$ cat src/rtl/stream_packet_arbiter.sv
// stream_packet_arbiter: packet-aware round-robin merge of NUM_IN byte streams onto one registered output.
module stream_packet_arbiter #(
  parameter int NUM_IN     = 4,
  parameter int DATA_BYTES = 8,
  parameter int CNT_W      = $clog2(DATA_BYTES),
  parameter int SRC_W      = (NUM_IN > 1) ? $clog2(NUM_IN) : 1
) (
  input  logic                           clk,
  input  logic                           rst_n,
  input  logic [NUM_IN-1:0]              en_mask,
  input  logic [NUM_IN*DATA_BYTES*8-1:0] in_data,
  input  logic [NUM_IN*CNT_W-1:0]        in_cnt,
  input  logic [NUM_IN-1:0]              in_last,
  input  logic [NUM_IN-1:0]              in_valid,
  output logic [NUM_IN-1:0]              in_ready,
  output logic [DATA_BYTES*8-1:0]        out_data,
  output logic [CNT_W-1:0]               out_cnt,
  output logic                           out_last,
  output logic [SRC_W-1:0]               out_src,
  output logic                           out_valid,
  input  logic                           out_ready
);
  localparam logic [0:0] IDLE = 1'b0;
  localparam logic [0:0] BUSY = 1'b1;
  logic [0:0]        r_state;
  logic [SRC_W-1:0]  r_grant;
  logic [SRC_W-1:0]  r_rr;
  logic [SRC_W-1:0]  w_win;
  logic [SRC_W-1:0]  w_next;
  logic [NUM_IN-1:0] w_cand;
  logic              w_free;
  logic              w_xfer;
  assign w_cand   = in_valid & en_mask;
  assign w_free   = !out_valid || out_ready;
  assign w_xfer   = (r_state == BUSY) && w_free && in_valid[r_grant];
  assign in_ready = (r_state == BUSY && w_free) ? NUM_IN'(1) << r_grant : '0;
  assign w_next   = (int'(r_grant) == NUM_IN - 1) ? '0 : r_grant + 1'b1;
  // Scan from the farthest offset down so the candidate nearest r_rr wins.
  always_comb begin
    w_win = r_rr;
    for (int k = NUM_IN - 1; k >= 0; k--)
      if (w_cand[(int'(r_rr) + k) % NUM_IN]) w_win = SRC_W'((int'(r_rr) + k) % NUM_IN);
  end
  always_ff @(posedge clk) begin
    if (!rst_n) begin
      r_state   <= IDLE;
      r_grant   <= '0;
      r_rr      <= '0;
      out_valid <= 1'b0;
      out_data  <= '0;
      out_cnt   <= '0;
      out_last  <= 1'b0;
      out_src   <= '0;
    end else begin
      if (r_state == IDLE && |w_cand) begin
        r_grant <= w_win;
        r_state <= BUSY;
      end
      if (w_xfer) begin
        out_data  <= in_data[int'(r_grant)*DATA_BYTES*8 +: DATA_BYTES*8];
        out_cnt   <= in_cnt[int'(r_grant)*CNT_W +: CNT_W];
        out_last  <= in_last[r_grant];
        out_src   <= r_grant;
        out_valid <= 1'b1;
        if (in_last[r_grant]) begin
          r_state <= IDLE;
          r_rr    <= w_next;
        end
      end else if (out_ready) begin
        out_valid <= 1'b0;
      end
    end
  end
endmodule

$ cat config.mk
export PLATFORM = ihp-sg13g2
export DESIGN_NAME = stream_packet_arbiter
export DESIGN_NICKNAME = d
export VERILOG_FILES = /design/src/rtl/stream_packet_arbiter.sv
export SDC_FILE = /design/constraint.sdc
export NUM_CORES = 1
export LEC_CHECK = 0
export ABC_AREA = 1
export BUFFER_PORTS_ARGS = -buffer_cell sg13g2_buf_2
export CORE_MARGIN = 18
export CORE_UTILIZATION = 35
export CTS_BUF_LIST = sg13g2_buf_4 sg13g2_buf_8 sg13g2_buf_16
export DETAILED_ROUTE_END_ITERATION = 10
export PLACE_DENSITY = 0.67
export RECOVER_POWER = 25
export SLEW_MARGIN = 30
export SYNTH_ARGS = -nofsm -noshare
export SYNTH_HDL_FRONTEND = slang
export SYNTH_SLANG_ARGS = --single-unit
$ cat constraint.sdc
create_clock -name clk -period 1.1 [get_ports clk]
set_clock_uncertainty 0.05 [all_clocks]
set_input_delay 0.165 -clock clk [delete_from_list [all_inputs] [get_ports clk]]
set_output_delay 0.165 -clock clk [all_outputs]
set_load 0.02 [all_outputs]
==> out/qor.yml <==
clock_network:
  cts.root.buffer_cell: "sg13g2_buf_8"
  clkTransAtPathRegs_ps: 30
  insertion_delay_ps: 290
  cts_tree: "built"
  cts_sinks: 76
  cts_inserted_buffers: 17
  clock_tree.buffer_depth: 2
  htree_levels: 4
sta:
  final.setup.tns_ps: -12580
  setup_viol_count_final: 78
  grt_setup_unrepaired: "true"
  achievable-frequency_ghz: 0.765
  finalCritPeriodShare: 1.19
  worst_hold_slack_ps: 23.4
  final_max_slew_viol_count: 0
  worst_slew_pin_slew_ps: 199
  slew_hr: 0.920
  fin_crit_ps: 1310
  fanout_violations: 1
  final_critical_path_setup_slack_ps: -208
  final_hold_violation_count: 0
synth:
  post_synth_instance_area_sq_mm: 0.00901
  synth.avg_cell_area_sq_um: 16.1
  yosysUniqueCellTypes: 28
  synthDominantAreaCellType: "sg13g2_dfrbpq_1"
  post_synth_inst_count: 558
  synth_ff_type: "sg13g2_dfrbpq_1"
  synth_warnings: 1
  proportion_of_netlist_area_held_by_the_largest_area_contributor: 0.414
  synth-seq-cells: 76
  synth.area.top_cells: "sg13g2_dfrbpq_1, sg13g2_a22oi_1, sg13g2_a21oi_2"
  ys_top_cells_by_count: "sg13g2_a22oi_1, sg13g2_a21oi_2, sg13g2_dfrbpq_1"
  synth-seq-area-share: 0.414
  leading_cell_type_by_number_of_instances_after_synthesis: "sg13g2_a22oi_1"
drt:
  drt_pre_antenna_iters: 4
  dr.first_iter.drc_count: 288
  num_vias: 6042
  remaining_drc_errors: 0
  post_drt_antenna_nets: 0
  vias_per_cell: 5.36
  wl_per_cell_microns: 27.2
  routed_wirelength_microns: 30700
die:
  boundaryPins: 358
  rows: 42
  tap-cell-count: 0
  dieArea_sq_mm: 0.0386
  core_sq_mm: 0.0254
  die_x_microns: 196
  dieHeight_microns: 196
  initial_utilization: 0.355
finish:
  areaGrowthSynthToFinish_pct: 75.6
  num_antenna_cells: 0
  finish.net_count: 1398
  fraction_of_final_layout_cells_with_drive_strength_greater_than_1: 0.547
  stdcell_count: 1128
  final_core_util: 0.623
setup_path:
  cell_family_with_most_cp_delay: "buffers and inverters"
  cp_common_cell: "sg13g2_a21oi_2"
  worst-endpoint-arrival_ps: 1430
  buffer_and_inverter_count_on_the_worst_path: 5
  worstPathCellList: "buf_2, nor2_2, a22oi_1, a21oi_2, inv_8, buf_8, buf_16, buf_16, a21oi_2, a21oi_2, nor2_2"
  cp-end-kind: "flip-flop"
  slowest_stage: "sg13g2_dfrbpq_2"
  max_stage_delay_ps: 210
  critPathLaunchType: "flip-flop"
  crit_path_max_fanout: 8
  critPathRequiredTime_ps: 1220
  criticalPathCategory: "flip-flop to flip-flop"
placed_design:
  gp_routability_congestion: 0.638
  placed_cells_incl_taps: 1057
  number_of_buffers_added_on_ports: 357
  dpl.hpwl_microns: 25400
run_status:
  violations: "max-fanout violations, negative setup slack"
  run_status: "finished, violations left"
power_and_ir_drop:
  p_leak_nw: 749
  vdd_ir_drop_max_mv: 20.2
  power_density_mw_per_mm2: 679
global_routing:
  globalRoute.totalOverflow: 0
  largest_net_degree_at_the_start_of_global_routing: 17
  via_count_of_the_first_global_routing_pass: 6362
  grt_util_all_layers: 0.101
  grt_antenna_before_repair: 0
  global_route_wire_length_before_repair_microns: 44200
flow_run:
  max_cap_violations: 0
hold_path:
  hold_class: "primary input to flip-flop"
==> repair_timing <==
| item | CTS | global route |
|---|---|---|
| resized for setup | 67 | 80 |
| setup buffers | 29 | 18 |
| hold buffers | 0 | 0 |
| pin swaps | 17 | 21 |
| endpoints found under the setup margin | 76 | 80 |
==> cell type report <==
class | count | area (sq um)
fillers | 1325 | 9560
tie cells | 76 | 552
clock buffers | 17 | 749
flip-flops and latches | 76 | 3730
inverters | 13 | 114
repair buffers | 519 | 6010
clock inverters | 15 | 81.6
multi-input cells | 412 | 4580
==> per-stage QoR <==
stage / worst slack [ps] / instance area (sq um) / power, mW
after floorplan: -77.9 / 9570 / 5.71
after global placement: -62.4 / 13500 / 6.84
after detailed placement: -213 / 13500 / 6.87
after CTS: -166 / 15100 / 10.4
after global routing: -267 / 15800 / 11.2
final: -208 / 15800 / 10.7
==> path summary, 6_finish.rpt <==
kind / cells after the start / end / startpoint / slack (ps)
setup / recovery: 11 / out_data[13] / r_grant[0] / -210
hold / removal: 3 / out_src[0] / rst_n / 20
hold reg to reg: 2 / out_data[39] / out_data[39] / 250
setup reg to reg: 11 / out_data[13] / r_grant[0] / -210
==> where the power goes <==
part	internal [mW]	total, mW	switching (mW)
Sequential	4.11	4.22	0.116
Clock	2.21	3.16	0.943
Combinational	1.78	3.36	1.58
Total	8.10	10.7	2.64
==> worst register-to-register path, stage by stage, from the launching register on <==
cell and delay, ps:
sg13g2_dfrbpq_2 210, sg13g2_buf_2 90, sg13g2_nor2_2 110, sg13g2_a22oi_1 110, sg13g2_a21oi_2 150, sg13g2_inv_8 90
sg13g2_buf_8 90, sg13g2_buf_16 80, sg13g2_buf_16 70, sg13g2_a21oi_2 60, sg13g2_a21oi_2 40, sg13g2_nor2_2 50
==> layout by cell type (no fill, tap or decap), drive strengths merged <==
| master | instances |
|---|---|
| inv | 28 |
| nor3 | 1 |
| nand4 | 1 |
| and3 | 1 |
| nand3b | 1 |
| tiehi | 76 |
| a21o | 1 |
| nor2b | 5 |
| buf | 536 |
| nand2b | 1 |
| dfrbpq | 76 |
| a22oi | 138 |
| nand2 | 22 |
| nand3 | 12 |
| a21oi | 145 |
| xnor2 | 1 |
| o21ai | 6 |
| and2 | 1 |
| nor2 | 76 |
==> metal layers <==
layer   global-route usage  vias up  routed length, microns
Metal1                   -     3204                       -
Metal2               0.236     2688                   15200
Metal3               0.174      148                   14600
Metal4             0.00173        2                     896
Metal5                   0        -                      15
==> kinds of logic (layout without fill, tap and decap cells) <==
logic type | count (synthesis) | after routing | synth area share
AO/OA/AOI/OAI | 290 | 290 | 0.378
XOR/XNOR | 1 | 1 | 0.00161
buffers and inverters | 69 | 564 | 0.101
flip-flops | 76 | 76 | 0.414
AND/OR/NAND/NOR | 121 | 121 | 0.105
other | 1 | 76 | 0.000806
==> state kept, by name, indices dropped and copies added (netlist names) <==
name / cells
out_cnt: 3
out_data: 64
out_last: 1
out_src: 2
out_valid: 1
r_grant: 2
r_rr: 2
r_state: 1
Power figures use the tool's default switching activity.
